[config.mk]
export PLATFORM = ihp-sg13g2
export DESIGN_NAME = texture_loader
export DESIGN_NICKNAME = d
export VERILOG_FILES = /design/src/rtl/texture_loader.sv
export SDC_FILE = /design/constraint.sdc
export NUM_CORES = 1
export LEC_CHECK = 0
export BUFFER_PORTS_ARGS = -buffer_cell sg13g2_buf_2
export CAP_MARGIN = 20
export CORE_ASPECT_RATIO = 0.7
export CORE_UTILIZATION = 35
export CTS_BUF_LIST = sg13g2_buf_4
export DETAILED_ROUTE_END_ITERATION = 12
export PLACE_DENSITY_LB_ADDON = 0.12
export SLEW_MARGIN = 20
export SYNTH_ARGS = -nofsm -noshare
export SYNTH_HDL_FRONTEND = slang
export SYNTH_SLANG_ARGS = --single-unit
[constraint.sdc]
create_clock -name clk -period 3.5 [get_ports clk]
set_input_delay 0.175 -clock clk [delete_from_list [all_inputs] [get_ports clk]]
set_output_delay 0.175 -clock clk [all_outputs]
set_load 0.05 [all_outputs]
[src/rtl/texture_loader.sv]
// Texture BRAM loader: splits one load command into read bursts and writes each returned texel.
// Optional TEXTURE_LOADER_CHECKSUM_EN adds a rolling 16-bit checksum of written texels.
module texture_loader #(
    parameter int ADDR_BITS  = 12,
    parameter int MEM_ADDR_W = 32,
    parameter int BURST_LEN  = 16
) (
    input  logic                  clk,
    input  logic                  rst_n,
    input  logic                  cmd_valid,
    output logic                  cmd_ready,
    input  logic [MEM_ADDR_W-1:0] cmd_mem_base,
    input  logic [ADDR_BITS-1:0]  cmd_tex_addr,
    input  logic [ADDR_BITS:0]    cmd_count,
    input  logic                  abort,
    output logic                  mem_req_valid,
    input  logic                  mem_req_ready,
    output logic [MEM_ADDR_W-1:0] mem_req_addr,
    output logic [7:0]            mem_req_len,
    input  logic                  mem_rsp_valid,
    input  logic [15:0]           mem_rsp_data,
    output logic [ADDR_BITS-1:0]  tex_wr_addr,
    output logic [15:0]           tex_wr_data,
    output logic                  tex_wr_en,
    output logic                  busy,
    output logic                  done,
    output logic                  aborted
`ifdef TEXTURE_LOADER_CHECKSUM_EN
    ,
    output logic [15:0]           checksum
`endif
);

    typedef enum logic [2:0] {S_IDLE, S_REQ, S_DATA, S_DONE, S_ABORT} state_t;

    localparam logic [ADDR_BITS:0] BURST_W = (ADDR_BITS+1)'(BURST_LEN);

    state_t                state, state_nx;
    logic [MEM_ADDR_W-1:0] byte_addr;
    logic [ADDR_BITS-1:0]  tex_idx;
    logic [ADDR_BITS:0]    remaining;
    logic [8:0]            beats_left;
    logic                  draining;
    logic [ADDR_BITS:0]    burst_cnt;
    logic [7:0]            req_len;
    logic                  last_beat;

    always_comb begin
        burst_cnt = remaining;
        if (remaining >= BURST_W)
            burst_cnt = BURST_W;
        req_len = 8'(burst_cnt - 1'b1);
    end

    assign last_beat = mem_rsp_valid && (beats_left == 9'd1);

    always_ff @(posedge clk or negedge rst_n) begin
        if (!rst_n)
            state <= S_IDLE;
        else
            state <= state_nx;
    end

    always_comb begin
        state_nx = state;
        case (state)
            S_IDLE: if (cmd_valid) state_nx = (cmd_count == '0) ? S_DONE : S_REQ;
            S_REQ: begin
                // An accepted request always wins over abort: the burst must be drained.
                if (mem_req_ready)
                    state_nx = S_DATA;
                else if (abort)
                    state_nx = S_ABORT;
            end
            S_DATA: begin
                if (last_beat) begin
                    if (draining || abort)
                        state_nx = S_ABORT;
                    else if (remaining != {{ADDR_BITS{1'b0}}, 1'b1})
                        state_nx = S_REQ;
                    else
                        state_nx = S_DONE;
                end
            end
            S_DONE:  state_nx = S_IDLE;
            S_ABORT: state_nx = S_IDLE;
            default: state_nx = S_IDLE;
        endcase
    end

    always_ff @(posedge clk or negedge rst_n) begin
        if (!rst_n) begin
            byte_addr   <= '0;
            tex_idx     <= '0;
            remaining   <= '0;
            beats_left  <= '0;
            draining    <= 1'b0;
            tex_wr_en   <= 1'b0;
            tex_wr_addr <= '0;
            tex_wr_data <= '0;
        end else begin
            tex_wr_en <= 1'b0;
            case (state)
                S_IDLE: begin
                    if (cmd_valid) begin
                        byte_addr <= {cmd_mem_base[MEM_ADDR_W-1:1], 1'b0};
                        tex_idx   <= cmd_tex_addr;
                        remaining <= cmd_count;
                        draining  <= 1'b0;
                    end
                end
                S_REQ: begin
                    if (mem_req_ready) begin
                        beats_left <= {1'b0, req_len} + 9'd1;
                        draining   <= abort;
                    end
                end
                S_DATA: begin
                    if (abort)
                        draining <= 1'b1;
                    if (mem_rsp_valid) begin
                        beats_left <= beats_left - 9'd1;
                        remaining  <= remaining - 1'b1;
                        byte_addr  <= byte_addr + MEM_ADDR_W'(2);
                        tex_idx    <= tex_idx + 1'b1;
                        // Beats arriving with or after an abort are absorbed, not written.
                        if (!draining && !abort) begin
                            tex_wr_en   <= 1'b1;
                            tex_wr_addr <= tex_idx;
                            tex_wr_data <= mem_rsp_data;
                        end
                    end
                end
                default: ;
            endcase
        end
    end

    assign cmd_ready     = (state == S_IDLE);
    assign busy          = (state != S_IDLE);
    assign mem_req_valid = (state == S_REQ);
    assign mem_req_addr  = (state == S_REQ) ? byte_addr : '0;
    assign mem_req_len   = (state == S_REQ) ? req_len : '0;
    assign done          = (state == S_DONE);
    assign aborted       = (state == S_ABORT);

`ifdef TEXTURE_LOADER_CHECKSUM_EN
    always_ff @(posedge clk or negedge rst_n) begin
        if (!rst_n)
            checksum <= '0;
        else if (state == S_IDLE && cmd_valid)
            checksum <= '0;
        else if (tex_wr_en)
            checksum <= {checksum[14:0], checksum[15]} ^ tex_wr_data;
    end
`endif

endmodule

[ihp-sg13g2_excerpts/config.mk]
# Some lines of ihp-sg13g2/config.mk
# A value set with ?= is a default, which the design's own settings replace.
export DONT_USE_CELLS += \
sg13g2_lgcp_1 \
sg13g2_sighold \
sg13g2_slgcp_1 \
sg13g2_dfrbp_2
export CORE_MARGIN ?= 17.5
export PLACE_DENSITY ?= 0.65
export MIN_ROUTING_LAYER    ?= Metal2
export MAX_ROUTING_LAYER    ?= Metal5
[ihp-sg13g2_excerpts/tech.lef]
# Some lines of ihp-sg13g2/lef/sg13g2_tech.lef
LAYER Metal1
  TYPE ROUTING ;
  DIRECTION HORIZONTAL ;
  PITCH 0.42 ;
  WIDTH 0.16 ;
END Metal1
LAYER Metal2
  TYPE ROUTING ;
  DIRECTION VERTICAL ;
  PITCH 0.48 ;
  WIDTH 0.20 ;
END Metal2
LAYER Metal3
  TYPE ROUTING ;
  DIRECTION HORIZONTAL ;
  PITCH 0.42 ;
  WIDTH 0.20 ;
END Metal3
LAYER Metal4
  TYPE ROUTING ;
  DIRECTION VERTICAL ;
  PITCH 0.48 ;
  WIDTH 0.20 ;
END Metal4
LAYER Metal5
  TYPE ROUTING ;
  DIRECTION HORIZONTAL ;
  PITCH 0.42 ;
  WIDTH 0.20 ;
END Metal5
# Some lines of ihp-sg13g2/lef/sg13g2_stdcell.lef
SITE CoreSite
  CLASS CORE ;
  SIZE 0.48 BY 3.78 ;
END CoreSite
[ihp-sg13g2_excerpts/setRC.tcl]
# Some lines of ihp-sg13g2/setRC.tcl
# kohm/um and pF/um, for estimates until the routed wires are extracted.
set_layer_rc -layer Metal2 -resistance 2.53519E-03 -capacitance 1.69121E-04
set_layer_rc -layer Metal3 -resistance 1.54329E-03 -capacitance 1.82832E-04
set_layer_rc -layer Metal4 -resistance 6.31424E-04 -capacitance 1.66454E-04
set_layer_rc -layer Metal5 -resistance 6.84051E-04 -capacitance 8.57431E-05
set_wire_rc -signal -resistance 2.07259E-03 -capacitance 1.73072E-04
set_wire_rc -clock -resistance 2.48603E-03 -capacitance 1.44812E-04
[ihp-sg13g2_excerpts/cells.lib]
/* Parts of the Liberty data used for synthesis and timing (excerpt, values as in the source).
   Cells: for some kinds of gate, the type with the most instances after synthesis (run 1). It also
   covers part of the worst setup path after layout (run 1). Delay tables are given for some arcs of
   that path, cut to the rows and columns near its slews and loads. Everything else is left out. */
/* ihp-sg13g2/lib/sg13g2_stdcell_typ_1p20V_25C.lib */
library (sg13g2_stdcell_typ_1p20V_25C) {
  delay_model : table_lookup;
  capacitive_load_unit (1,pf);
  leakage_power_unit : "1pW";
  time_unit : "1ns";
  voltage_unit : "1V";
  input_threshold_pct_fall : 50;
  input_threshold_pct_rise : 50;
  nom_temperature : 25;
  nom_voltage : 1.2;
  output_threshold_pct_fall : 50;
  output_threshold_pct_rise : 50;
  slew_lower_threshold_pct_fall : 20;
  slew_lower_threshold_pct_rise : 20;
  slew_upper_threshold_pct_fall : 80;
  slew_upper_threshold_pct_rise : 80;
  operating_conditions (sg13g2_stdcell_typ_1p20V_25C) {
    process : 1;
    temperature : 25;
    voltage : 1.2;
  }
  lu_table_template (TIMING_DELAY_7x7ds1) {
    variable_1 : input_net_transition;
    variable_2 : total_output_net_capacitance;
  }
  cell (sg13g2_and2_1) {
    area : 9.072;
    pin (X) {
      direction : "output";
      function : "(A*B)";
      max_capacitance : 0.3;
      timing () {
        related_pin : "B";
        timing_sense : positive_unate;
        timing_type : combinational;
        cell_rise (TIMING_DELAY_7x7ds1) {
          index_1 ("0.0966, 0.174, 0.3294");
          index_2 ("0.001, 0.0234");
          values ( \
            "0.101782, 0.171414", \
            "0.12286, 0.19369", \
            "0.153264, 0.226618" \
          );
        }
      }
    }
    pin (A) {
      direction : "input";
      capacitance : 0.00254256;
    }
    pin (B) {
      direction : "input";
      capacitance : 0.00253612;
    }
  }
  cell (sg13g2_buf_1) {
    area : 7.2576;
    cell_leakage_power : 110.317;
    pin (X) {
      direction : "output";
      function : "A";
      max_capacitance : 0.3;
      timing () {
        related_pin : "A";
        timing_sense : positive_unate;
        timing_type : combinational;
        cell_rise (TIMING_DELAY_7x7ds1) {
          index_1 ("0.0966, 0.174, 0.3294");
          index_2 ("0.001, 0.0234, 0.039, 0.0648");
          values ( \
            "0.0829743, 0.149228, 0.192875, 0.26469", \
            "0.103788, 0.170779, 0.214343, 0.286279", \
            "0.132908, 0.202704, 0.246186, 0.317797" \
          );
        }
      }
    }
    pin (A) {
      direction : "input";
      capacitance : 0.00226339;
    }
  }
  cell (sg13g2_buf_2) {
    area : 9.072;
    pin (X) {
      direction : "output";
      function : "A";
      max_capacitance : 0.6;
      timing () {
        related_pin : "A";
        timing_sense : positive_unate;
        timing_type : combinational;
        cell_rise (TIMING_DELAY_7x7ds1) {
          index_1 ("0.0186, 0.0966");
          index_2 ("0.001, 0.0468, 0.078, 0.1296");
          values ( \
            "0.0560683, 0.126202, 0.169967, 0.241918", \
            "0.0935084, 0.164723, 0.20844, 0.280341" \
          );
        }
      }
    }
    pin (A) {
      direction : "input";
      capacitance : 0.00261926;
    }
  }
  cell (sg13g2_dfrbpq_1) {
    area : 48.9888;
    cell_leakage_power : 510.516;
    pin (Q) {
      direction : "output";
      function : "IQ";
      max_capacitance : 0.3;
      timing () {
        related_pin : "CLK";
        timing_sense : non_unate;
        timing_type : rising_edge;
        cell_rise (TIMING_DELAY_7x7ds1) {
          index_1 ("0.0186, 0.0966");
          index_2 ("0.001, 0.0234, 0.039, 0.0648");
          values ( \
            "0.156312, 0.221556, 0.264872, 0.336742", \
            "0.193883, 0.259702, 0.303134, 0.374646" \
          );
        }
      }
    }
    pin (CLK) {
      direction : "input";
      capacitance : 0.00276968;
    }
    pin (D) {
      direction : "input";
      capacitance : 0.00141962;
    }
    pin (RESET_B) {
      direction : "input";
      capacitance : 0.00508666;
    }
    ff (IQ,IQN) {
      clear : "RESET_B'";
      clocked_on : "CLK";
      next_state : "D";
    }
  }
  cell (sg13g2_inv_1) {
    area : 5.4432;
    pin (Y) {
      direction : "output";
      function : "!(A)";
      max_capacitance : 0.3;
      timing () {
        related_pin : "A";
        timing_sense : negative_unate;
        timing_type : combinational;
        cell_rise (TIMING_DELAY_7x7ds1) {
          index_1 ("0.174, 0.3294, 0.6408");
          index_2 ("0.001, 0.0234");
          values ( \
            "0.0494593, 0.16103", \
            "0.06145, 0.213087", \
            "0.0755205, 0.288689" \
          );
        }
      }
    }
    pin (A) {
      direction : "input";
      capacitance : 0.00286745;
    }
  }
  cell (sg13g2_nand2b_1) {
    area : 9.072;
    pin (Y) {
      direction : "output";
      function : "!(!A_N*B)";
      max_capacitance : 0.3;
      timing () {
        related_pin : "B";
        timing_sense : negative_unate;
        timing_type : combinational;
        cell_fall (TIMING_DELAY_7x7ds1) {
          index_1 ("0.0186, 0.0966, 0.174");
          index_2 ("0.001, 0.0234, 0.039");
          values ( \
            "0.0378554, 0.132506, 0.196462", \
            "0.0611691, 0.167966, 0.232847", \
            "0.0754259, 0.198831, 0.266945" \
          );
        }
      }
    }
    pin (A_N) {
      direction : "input";
      capacitance : 0.00224218;
    }
    pin (B) {
      direction : "input";
      capacitance : 0.00302537;
    }
  }
  cell (sg13g2_nor2_1) {
    area : 7.2576;
    cell_leakage_power : 82.9235;
    pin (Y) {
      direction : "output";
      function : "!(A+B)";
      max_capacitance : 0.3;
    }
    pin (A) {
      direction : "input";
      capacitance : 0.00304068;
    }
    pin (B) {
      direction : "input";
      capacitance : 0.00291906;
    }
  }
  cell (sg13g2_nor2b_1) {
    area : 9.072;
    pin (Y) {
      direction : "output";
      function : "!(A+!B_N)";
      max_capacitance : 0.3;
      timing () {
        related_pin : "B_N";
        timing_sense : positive_unate;
        timing_type : combinational;
        cell_rise (TIMING_DELAY_7x7ds1) {
          index_1 ("0.0966, 0.174");
          index_2 ("0.001, 0.0234, 0.039");
          values ( \
            "0.105429, 0.236985, 0.327056", \
            "0.126989, 0.258726, 0.348764" \
          );
        }
      }
    }
    pin (A) {
      direction : "input";
      capacitance : 0.00292348;
    }
    pin (B_N) {
      direction : "input";
      capacitance : 0.00226593;
    }
  }
  cell (sg13g2_o21ai_1) {
    area : 9.072;
    cell_leakage_power : 126.64;
    pin (Y) {
      direction : "output";
      function : "!((A1+A2)*B1)";
      max_capacitance : 0.3;
    }
    pin (A1) {
      direction : "input";
      capacitance : 0.00337155;
    }
    pin (A2) {
      direction : "input";
      capacitance : 0.0033406;
    }
    pin (B1) {
      direction : "input";
      capacitance : 0.00320963;
    }
  }
}
Cells and area after synthesis (run 1), for the excerpt's cell types
instances and area
  cell type         number  area (µm²)
  dfrbpq_1          98      4,800.9
  o21ai_1           88      798.3
  nor2_1            51      370.1
  buf_1             45      326.6
  inv_1             39      212.3
  and2_1            31      281.2
  buf_2             11      99.8
  nand2b_1          10      90.7
  nor2b_1           5       45.4
  other types (24)  299     3,359.1
  all cells         677     10,384.4

Slew, load and delay along the final worst setup path (run 1)
Loads are pin plus wire capacitance. Wire resistance can move a delay away from a plain table lookup.

launch
  path type = reg-to-output
  launch clock arrival = 0.3057 ns

arc by arc
  cell type  pins    edge in and out  input wire delay (ns)  slew at the input (ns)  fanout  load (pF)  cell delay (ns)
  dfrbpq_1   CLK->Q  rise->rise       0.0000                 0.0523                  5       0.0251     0.2424
  nor2b_1    B_N->Y  rise->rise       0.0004                 0.1076                  3       0.0136     0.1827
  nand2b_1   B->Y    rise->fall       0.0001                 0.1364                  6       0.0282     0.2041
  inv_1      A->Y    fall->rise       0.0004                 0.1764                  6       0.0223     0.1562
  buf_1      A->X    rise->rise       0.0001                 0.1349                  6       0.0384     0.2013
  buf_1      A->X    rise->rise       0.0010                 0.1622                  8       0.0410     0.2160
  buf_1      A->X    rise->rise       0.0009                 0.1724                  8       0.0311     0.1915
  and2_1     B->X    rise->rise       0.0001                 0.1329                  1       0.0048     0.1236
  buf_2      A->X    rise->rise       0.0000                 0.0350                  1       0.0559     0.1463

at the end point
  data arrival time = 1.9739 ns
  required time = 3.3250 ns
  setup slack = 1.3511 ns

==> results.txt, run 1 <==
- The run finished, with violations left.
* Violated checks: max-fanout violations
- In the post-synthesis netlist, the biggest area contributors are sg13g2_dfrbpq_1 46%, sg13g2_o21ai_1 7.7%, sg13g2_mux2_1 5.4%.
- Worst-case reg-to-reg path depth: 9
* Number of antenna violations at the first check in global routing: 0
* Floorplan die width: 241 um
* Maximum count of clock buffers along a single path: 2
- The clock reaches the later pin of the worst-skew pair after 0.31 ns.
- Leakage power: 1.09 uW
- Flip-flop and latch count after synthesis: 98
- Of the total power, the share spent switching nets is 40.4%.
* Required time at the worst-slack endpoint: 3.32 ns
- First-pass GRT wire length: 40100 um
* Logic pwr share: 43.8%
- Unrepaired setup endpoints after global routing: no
- In this run the count of I/O pins placed on the die edge is 153.
- The region available for standard cell placement spans 28700 um^2.
- Clock slew at the register clock pins of the worst setup and hold paths: 0.06 ns
- TritonCTS built the clock tree.
* Net total in the final layout: 939
- The worst hold path belongs to the class input port to flop.
- The total overflow left after global routing is 0.
* Total count of max-transition violations in the final report: 0
- Detailed-routing iteration count for the pre-antenna-repair pass: 4
- Number of resized instances in the post-cts repair step: 0
* Final period utilization: 61.4%
- For this run, global-route usage on Metal2 was measured as 19.1%.
- Hold buffer count at cts: 0
- Postcts setup bufs: 0
- Critical path peak fanout: 8
* Launching instance or port of the critical path: state[0]$_DFFE_PN0P_
- Adding up every negative setup slack in the final design gives 0 ns.
- Relative to the synthesized area, the layout overhead comes to 16.6%.
- GR Util Metal3: 13.5%
- Summed over all instances, the cell type with the most area after synthesis is sg13g2_dfrbpq_1.
- Across the run, the number of max-cap violations was 0.
- Counting instances, the worst hold path has a depth of 3.
- The final layout contains routed wiring with a total length of 26100 um.
- Sequential area share after synthesis: 46.2%
- The root buffer cell chosen for the clock tree is sg13g2_buf_4.
* Number of library cell types mapped by synthesis: 33
- Global router's overall resource usage: 8.03%
- Largest net degree at the start of global routing: 17
- Vertical extent of the die: 179 um
- In the synthesized netlist, the number of instances is 677.
* Internal: 3200 uW
- After synthesis, the mean cell area works out to 15.3 um^2.
- Post-DP HPWL: 20600 um
* Count of warnings emitted by yosys: 1
- Synthesis produced a netlist with a net count of 756.
- The share of total power dissipated in sequential elements is 47.7%.
- Routed Antenna Nets: 0
* Fraction of final layout cells sized beyond drive strength 1: 20.2%
* Most instantiated cells after synthesis: 98 x sg13g2_dfrbpq_1, 88 x sg13g2_o21ai_1, 51 x sg13g2_nor2_1
- Most used routing layer: Metal2
* Number of tapcells: 0
- The routed layout has 5520 vias.
* Worst path arrival time: 1.97 ns
* Worst slew margin: 82.0%
* Clk sinks: 98
* Final Hold Violating Endpoints: 0
- STA classifies the critical path startpoint as a flop.
- Transition time at the pin with the least slew margin: 0.452 ns
- Via density per instance: 6.33
- After synthesis, the largest area contributor takes up 46.2% of total cell area.
* Count of buffers from port buffering: 150
* DRC: 0
* H-tree lvl count: 4
* Worst reg2reg path startpoint: state[1]$_DFFE_PN0P_
- The first routing iteration left 348 violations.
- In this run the critical register-to-register path is captured at tex_idx[4]$_DFFE_PN0P_.
* Max Freq: 465 MHz
- 0 antenna diodes ended up in the layout.
* Count of standard-cell rows: 37
- Cell with the most instances after synthesis: sg13g2_dfrbpq_1
- Buffers inserted during clock tree synthesis total 17.
- Total power of the final layout: 5370 uW
- Setup slack on the worst reg-to-reg path comes out at 1.59 ns.
- STA classifies the critical path endpoint as a primary output.
- Metal4 Usage GRT: 0.157%
- Final min period: 2.15 ns
- The max-fanout violation count was 1.
- Final GP Congestion: 0.520
- Once the floorplan was initialized, standard cells occupied 36.1% of the core.
- Endpoint of the most critical setup path: mem_req_addr[30]
* Power density over the cells: 443 nW/um^2
- Of the total power, the clock network draws 8.6%.
- VDD sags by at most 5920 uV.
* Routed wire length per instance: 29.9 um
- After synthesis the cells add up to 10400 um^2.
- The via count of the first global-routing pass is 5806.
- The most used flip-flop cell after synthesis is sg13g2_dfrbpq_1.
* Path type of the worst setup path: flop to primary output
* Power spent charging and discharging nets: 2170 uW
- Setup violations remaining at the end of the flow were counted as 0.
* Die footprint: 43100 um^2
- Post-Route Skew: 0.0123 ns
routing by layer:
layer,up-vias,wire length (um)
Metal1,2856,-
Metal5,-,3
Metal3,82,12100
Metal4,2,457
Metal2,2580,13600
worst min path at each step:
stage / slack [ns] / from / to
after floorplan: 0.27 / rst_n / beats_left[0]$_DFFE_PN0P_
after global placement: 0.29 / tex_idx[11]$_DFFE_PN0P_ / tex_idx[11]$_DFFE_PN0P_
after detailed placement: 0.29 / tex_idx[11]$_DFFE_PN0P_ / tex_idx[11]$_DFFE_PN0P_
after CTS: 0.02 / cmd_count[0] / remaining[0]$_DFFE_PN0P_
after global routing: 0.0008 / mem_rsp_data[12] / tex_wr_data[12]$_DFFE_PN0P_
final: 0.04 / cmd_mem_base[22] / byte_addr[22]$_DFFE_PN0P_
critical path: stages (launching register included):
cell and delay (ns):
sg13g2_dfrbpq_1 0.24, sg13g2_nor2b_1 0.18, sg13g2_nand2b_1 0.20, sg13g2_inv_1 0.16, sg13g2_buf_1 0.20, sg13g2_buf_1 0.22, sg13g2_buf_1 0.19, sg13g2_and2_1 0.12
sg13g2_buf_2 0.15
layout by cell type, fill, tap and decap left out, types with 32 or more instances in the layout:
master / n
sg13g2_a21oi_1: 36
sg13g2_nor2_1: 51
sg13g2_buf_2: 151
sg13g2_nand3_1: 33
sg13g2_a22oi_1: 32
sg13g2_inv_1: 53
sg13g2_dfrbpq_1: 98
sg13g2_nand2_1: 38
sg13g2_buf_1: 72
sg13g2_o21ai_1: 88
through the flow:
step	util [%]	setup slack, ns	hold WS [ns]	instances	instance area (um^2)
final	42.2	1.35	0.0446	872	12100
after global routing	42.2	1.03	0.000787	872	12100
after CTS	42.1	1.30	0.0202	871	12100
after detailed placement	41.0	1.62	0.293	840	11800
after global placement	41.0	1.67	0.286	840	11800
after floorplan	-	1.87	0.271	677	10400
cell families (layout without fill, tap and decap cells):
family / Yosys count / after routing / share of synthesized area [%]
mux: 31 / 31 / 5.42
flops: 98 / 98 / 46.2
other cells: 1 / 1 / 0.0699
buf+inv: 99 / 294 / 6.88
xor+xnor: 3 / 3 / 0.419
simple gates: 274 / 274 / 24.8
compound gates: 171 / 171 / 16.1
registers in the layout, summed over array words and instances, names as in the netlist:
signal,cells
beats_left,9
byte_addr,31
draining,1
remaining,13
state,3
tex_idx,12
tex_wr_addr,12
tex_wr_data,16
tex_wr_en,1
layout make-up:
cell class | instances | area (um^2)
multi-input combinational | 479 | 4860
tie | 1 | 7.26
sequential | 98 | 4800
clock buffer | 17 | 247
clock inverter | 14 | 76.2
fill | 1816 | 16600
inverter | 39 | 212
timing repair buffer | 224 | 1910
power groups by stage:
stage | clock network [uW] | logic, uW | registers, uW
after floorplan | 0 | 1500 | 2700
after global placement | 0 | 2330 | 2560
after detailed placement | 0 | 2360 | 2580
after CTS | 477 | 2360 | 2560
after global routing | 520 | 2570 | 2620
final | 461 | 2350 | 2560
(Power assumes the default switching activity.)
==> inputs of run 2 (changes only) <==
Clock period 3.5 ns to 2 ns, I/O delays scaled along.
==> run 2 against run 1 <==
Against the previous run:
- the run still ends with max-fanout violations unresolved
- first-iteration DRC count down 46%
- total power increased by 77%
- die area unchanged
- clock skew decreased by 0.0041 ns
- setup slack worse by 1.1 ns
- largest cell class unchanged
- sequential power grew 75%
==> results.txt, run 2 (synthesized netlist as in run 1, its figures left out) <==
- The run finished, with violations left.
- Violated checks: max-fanout violations
- Worst slew margin: 83.7%
- H-tree lvl count: 4
* Worst path arrival time: 1.65 ns
- Final GP Congestion: 0.518
* Die footprint: 43100 um^2
- In this run the clock root is driven by a sg13g2_buf_4.
- Hold Crit Class: input port to flop
- Counting stages on the worst path, the most repeated cell is sg13g2_buf_2.
* Sequential cell area: 4800 um^2
- At the pin with the least slew margin, the transition time is 0.410 ns.
* Post-DP HPWL: 21300 um
- Summed over all cells, the static leakage comes to 1.05 uW.
- In the global route stage, overall resource usage came out at 8.25%.
- Traced cell by cell, the critical path runs through nor2b_1 -> nand2b_1 -> inv_1 -> buf_2 -> buf_1 -> and2_1 -> buf_2.
- Number of clock buffers inserted by TritonCTS: 17
* Grt ovf: 0
- Along the worst path, the maximum fanout reaches 8.
- Of the available clock period, the critical path in the final layout requires 87.5%.
* Count of buffers from port buffering: 150
- The register with the most flip-flops in the final layout is byte_addr.
- Leaving out fill and tap cells, the most frequent cell in the layout is sg13g2_buf_2.
- Setup crit end kind: primary output
* Count of boundary I/O pins: 153
- Hold wc startpoint: cmd_tex_addr[2]
- Wire segments on Metal3 add up to 12300 um in the final route.
- Based on the critical path, the design can be clocked at up to 572 MHz.
- For flop-to-flop paths, the worst setup slack is 0.42 ns.
- The count of nets left with antenna violations once routing finished came out at 0.
- Commonest non-fill, non-tap cells in the layout: 159 x sg13g2_buf_2, 98 x sg13g2_dfrbpq_1, 88 x sg13g2_o21ai_1, 77 x sg13g2_buf_1, 53 x sg13g2_inv_1
- Vertical extent of the die: 179 um
* Antenna Cells: 0
- Counting every sink on the clock net gives 98.
- The largest individual stage delay along the critical path comes from the cell sg13g2_dfrbpq_1.
- Sum Neg Setup Slack: 0 ns
* Launching instance or port of the critical path: state[0]$_DFFE_PN0P_
* Metal2 routed wirelength after detailed routing: 14200 um
* Pins over their fanout limit: 1
- DRC: 0
- Via density per instance: 6.19
- Once the floorplan was initialized, standard cells occupied 36.1% of the core.
* Number of tapcells: 0
* Number of resized instances in the post-cts repair step: 0
- Dividing the detail-routed wire length by the instance count gives 29.2 um.
- Largest net degree at the start of global routing: 17
* Clock slew at the register clock pins of the worst setup and hold paths: 0.05 ns
- Placed insts: 853
- TritonCTS built the clock tree.
- Buffers added to address setup during post-CTS repair amount to 0.
- The worst setup path is of the flop to primary output kind.
- The first detailed-routing pass took 4 iterations.
- Subtracting the final worst setup slack from the clock period gives 1.75 ns.
* Drt first-iter violations: 189
* Required time at the worst-slack endpoint: 1.90 ns
- The finished layout holds 923 standard cells, fillers aside.
- Worst reg2reg path startpoint: byte_addr[10]$_DFFE_PN0P_
- The worst setup path is launched from a flop.
* Detailed-routed wire length on Metal4: 445 um
* Max reg flops: 31
* Filler cell count in the final layout: 1830
- Peak per-stage delay on the critical path: 0.24 ns
* Hold buffer count at cts: 35
- The region available for standard cell placement spans 28700 um^2.
- Across the VDD grid, the largest voltage drop is 10800 uV.
- Count of standard-cell rows: 37
- Cells with a size suffix above 1 make up 19.9% of the layout.
- Net total in the final layout: 990
- The hold violation total from the final report was 0.
* Unrepaired setup endpoints after global routing: no
* Max-capacitance violation count: 0
- For this block, the via count after detailed routing is 5714.
* Synthesis-to-finish area growth: 23.7%
* First-pass GRT wire length: 41200 um
- Area used by multi-input combinational logic: 4860 um^2
- Maximum count of clock buffers along a single path: 2
- For this design the ratio of total power to cell area is 741 nW/um^2.
* Floorplan die width: 241 um
* Total wirelength of the detailed-routed design: 26900 um
* Post-Route Skew: 0.00821 ns
- Via count of the first global-routing pass: 6043
- The initial antenna violation count came to 0.
* Largest registers: byte_addr (31), tex_wr_data (16), remaining (13)
- The max-slew violation count was 0.
- The later pin in the worst-skew pair is clocked with a latency of 0.31 ns.
- Final setup violation count: 0
## run 2: final timing paths
check / end / cells past startpoint
min in group asynchronous: tex_wr_data[4]$_DFFE_PN0P_ / 2
worst max-delay path: mem_req_addr[13] / 7
worst min-delay path: tex_idx[2]$_DFFE_PN0P_ / 3
worst max register to register: byte_addr[29]$_DFFE_PN0P_ / 6
max in group asynchronous: tex_wr_addr[3]$_DFFE_PN0P_ / 3
worst min register to register: tex_idx[11]$_DFFE_PN0P_ / 2
## run 2: area by class of cell
class | instances | area share (%)
inverter | 39 | 1.65
sequential | 98 | 37.4
clock buffer | 17 | 1.92
clock inverter | 14 | 0.593
tie | 1 | 0.0565
multi-input combinational | 479 | 37.9
timing repair buffer | 275 | 20.5
## run 2: worst max-delay path, delay by kind of cell (launching register included)
kind	cells	cell delay [ns]
buffers and inverters	4	0.62
AND/OR/NAND/NOR	3	0.49
flip-flops	1	0.24
## run 2: where the power goes
group,switching (uW),internal (uW),total (uW)
Clock,482,333,816
Sequential,564,3920,4480
Combinational,2800,1420,4220
Total,3840,5670,9510
## run 2: layer usage
| layer | global-route usage (%) | part of all wire, % |
|---|---|---|
| Metal5 | 0 | 0.015 |
| Metal3 | 13.6 | 46 |
| Metal4 | 0.188 | 1.7 |
| Metal2 | 20.0 | 53 |
## run 2: through the flow
step	worst slack, ns	power (uW)	utilization, %	cell area [um^2]	hold WS, ns
finish	0.250	9510	44.7	12800	0.0371
global route	0.0344	10100	44.7	12800	0.00151
CTS	0.191	9560	44.5	12800	0.0000630
detailed placement	0.442	8690	41.4	11900	0.292
global placement	0.491	8600	41.4	11900	0.286
floorplan	0.446	7350	-	10400	0.197
==> inputs of run 3 (changes only) <==
Settings changed: CORE_UTILIZATION 35 to 50, GPL_TIMING_DRIVEN set to 0.
==> run 3 against run 2 <==
Against the previous run:
- the run still ends with max-fanout violations unresolved
- setup slack lost 0.086 ns
- die area shrank 25%
- routed wire length grew 13%
- non-clock buffer count grew 27
- sequential share of layout area shrank 0.67 points
- critical path depth grew 2
- largest cell class unchanged
- largest power group is now combinational cells
==> results.txt, run 3 (synthesized netlist as in run 1, its figures left out) <==
- The initial utilization of the core area, before any placement, comes to 51.6%.
* Fraction of final layout cells sized beyond drive strength 1: 20.3%
- Count of standard-cell rows: 31
- First-pass GRT wire length: 45200 um
- Outcome: finished, violations left
- Worst reg2reg path startpoint: state[2]$_DFFE_PN0P_
- Total count of max-transition violations in the final report: 0
* Power density over the cells: 761 nW/um^2
* Transition time at the pin with the least slew margin: 0.383 ns
- The library cell used most frequently in the layout, excluding fill and tap cells, is sg13g2_buf_2.
- Fraction of the core area covered by cells at the end of the flow: 64.9%
- Total wirelength of the detailed-routed design: 30400 um
* Crit-path cells: buf_2 -> or2_1 -> a21oi_1 -> buf_1 -> buf_1 -> buf_1 -> buf_1 -> buf_1 -> a21oi_1
- The routed design uses 14800 um of Metal3 wire.
- Largest net degree at the start of global routing: 17
- The tree built by TritonCTS fans out to 98 sinks.
* Number of antenna violations at the first check in global routing: 0
- Setup crit end kind: flop
* Floorplan die width: 207 um
* Vertical extent of the die: 156 um
- Setup slack after layout: 0.165 ns
- The number of antenna diodes in the final layout is 0.
- Placed insts: 881
- Leakage power: 0.520 uW
- Worst slew margin: 84.7%
* Violated checks: max-fanout violations
- TritonCTS built the clock tree.
- Die footprint: 32200 um^2
- Tracing the worst setup path back leads to its startpoint at state[2]$_DFFE_PN0P_.
- Via count of the first global-routing pass: 6241
- Peak per-stage delay on the critical path: 0.27 ns
- Hold Path Cell Cnt: 3
* Detailed-routed wire length on Metal4: 1840 um
- Required time at the worst-slack endpoint: 2.17 ns
- Final GP Congestion: 0.532
- Detailed placement ended at an HPWL of 23900 um.
- For hold timing, the worst endpoint is byte_addr[24]$_DFFE_PN0P_.
- The hold violation total from the final report is 0.
* Largest registers: byte_addr (31), tex_wr_data (16), remaining (13)
- At the worst endpoint, the arrival time is 2.01 ns.
- Net total in the final layout: 1017
- The kind of cell with the highest combined delay along the critical path is buffers and inverters.
- Max-capacitance violation count: 0
- Routed wire length per instance: 32.0 um
* Clock latency reported for the late side of the worst-skew pair: 0.30 ns
- Final setup violation count: 0
- After layout, the design draws a total of 9950 uW.
- From synthesis to final layout, the design area changed by 25.9%.
- Post-Route Skew: 0.00844 ns
* Commonest non-fill, non-tap cells in the layout: 162 x sg13g2_buf_2, 99 x sg13g2_buf_1, 98 x sg13g2_dfrbpq_1, 88 x sg13g2_o21ai_1, 52 x sg13g2_inv_1
- In this run the tool buffered the top-level ports with 150 buffer cells.
* Drt first-iter violations: 456
- The max-fanout violation count came to 1.
- After clock tree synthesis, the clock-pin slew on the worst setup and hold paths is 0.06 ns.
* Routed Antenna Nets: 0
- Final period utilization: 91.8%
- The worst hold path belongs to the class input port to flop.
* Number of clock buffers inserted by TritonCTS: 17
- Along the worst path, the maximum fanout reaches 8.
* Terminus of the critical flop-to-flop path: remaining[11]$_DFFE_PN0P_
- For the worst flop-to-flop path, the logic depth is 9.
- Together, buffers and inverters on the worst path number 6.
- Global router's overall resource usage: 12.5%
- For this run, design rule violations remaining after detail routing come to 0.
- For this run, the top clock speed supported by timing is 545 MHz.
* Detailed-routing iteration count for the pre-antenna-repair pass: 5
- Count of boundary I/O pins: 153
- The startpoint identified for the worst hold timing path is cmd_mem_base[24].
- Counting I/O delays and the setup requirement, the final critical path takes 1.84 ns.
- CTS placed an instance of sg13g2_buf_4 at the clock tree root.
- Filler cell count in the final layout: 1037
- IR analysis of the VDD net gives a maximum drop of 15700 uV.
- Detailed routing inserted a total of 6275 vias.
* Reg2reg setup slack: 0.16 ns
- The slowest stage of the critical path is the sg13g2_buf_1 cell.
- Across the whole layout, storage elements account for 4800 um^2.
- The critical path in this run is classified as flop to flop.
* H-tree lvl count: 4
- Worst slack after detailed placement: 0.188 ns
- Grt ovf: 0
* Metal2 routed wirelength after detailed routing: 13700 um
* Maximum count of clock buffers along a single path: 2
- CP startpoint kind: flop
* Core Area: 20100 um^2
- Among the stages of the critical path, the cell type that occurs most often is sg13g2_buf_1.
* Tightest hold margin: 0.0284 ns
- Number of tapcells: 0
* Reg with most FFs: byte_addr
- Max reg flops: 31
* Area used by multi-input combinational logic: 4860 um^2
* Final cell count without fillers: 950
* Via density per instance: 6.61
==> run 3: changes by cell type in the layout (fill, tap and decap cells not counted), sizes merged <==
cell,previous run,this run
buf,253,283
dlygate4sd3,39,36
==> run 3: worst min-delay path: stages <==
cell,delay (ns)
sg13g2_buf_2,0.05
sg13g2_nand3_1,0.06
sg13g2_nand4_1,0.06
==> run 3: layer usage <==
| metal | vias up | global-route usage, % | share of wire [%] |
|---|---|---|---|
| Metal5 | - | 0 | 0.18 |
| Metal4 | 8 | 0.569 | 6.0 |
| Metal3 | 301 | 21.9 | 49 |
| Metal2 | 2957 | 28.1 | 45 |
| Metal1 | 3009 | - | - |
==> run 3: worst max path at each step <==
stage / end / slack [ns] / depth (start not counted)
floorplan: mem_req_len[5] / 0.45 / 7
global placement: beats_left[5]$_DFFE_PN0P_ / 0.40 / 1
detailed placement: mem_req_len[6] / 0.19 / 10
CTS: mem_req_len[6] / 0.07 / 6
global route: mem_req_len[6] / -0.002 / 11
finish: remaining[11]$_DFFE_PN0P_ / 0.16 / 9
==> run 3: final cells by class <==
cell class	instances	share of cell area, %
buffer	60	3.84
tie	1	0.0555
clock buffer	17	1.89
multi-input combinational	479	37.2
clock inverter	14	0.583
inverter	39	1.66
timing repair buffer	242	18.1
sequential	98	36.7
==> run 3: per-stage QoR <==
step                      cell area, um^2   TNS, ns
after floorplan                     10400         0
after global placement              11700         0
after detailed placement            12100         0
after CTS                           12900         0
after global routing                13100  -0.00185
final                               13100         0
==> run 3: report_power, final <==
group | switching [uW] | internal (uW)
logic | 3210 | 1530
clock network | 472 | 333
registers | 488 | 3920
==> run 3: repair_timing <==
action                                 CTS  global route
setup buffers                            0             2
pin swaps                                0             1
hold buffers                            29             7
setup endpoints to repair               18            12
gates resized for setup                  3             2
endpoints found under the hold margin   29             7
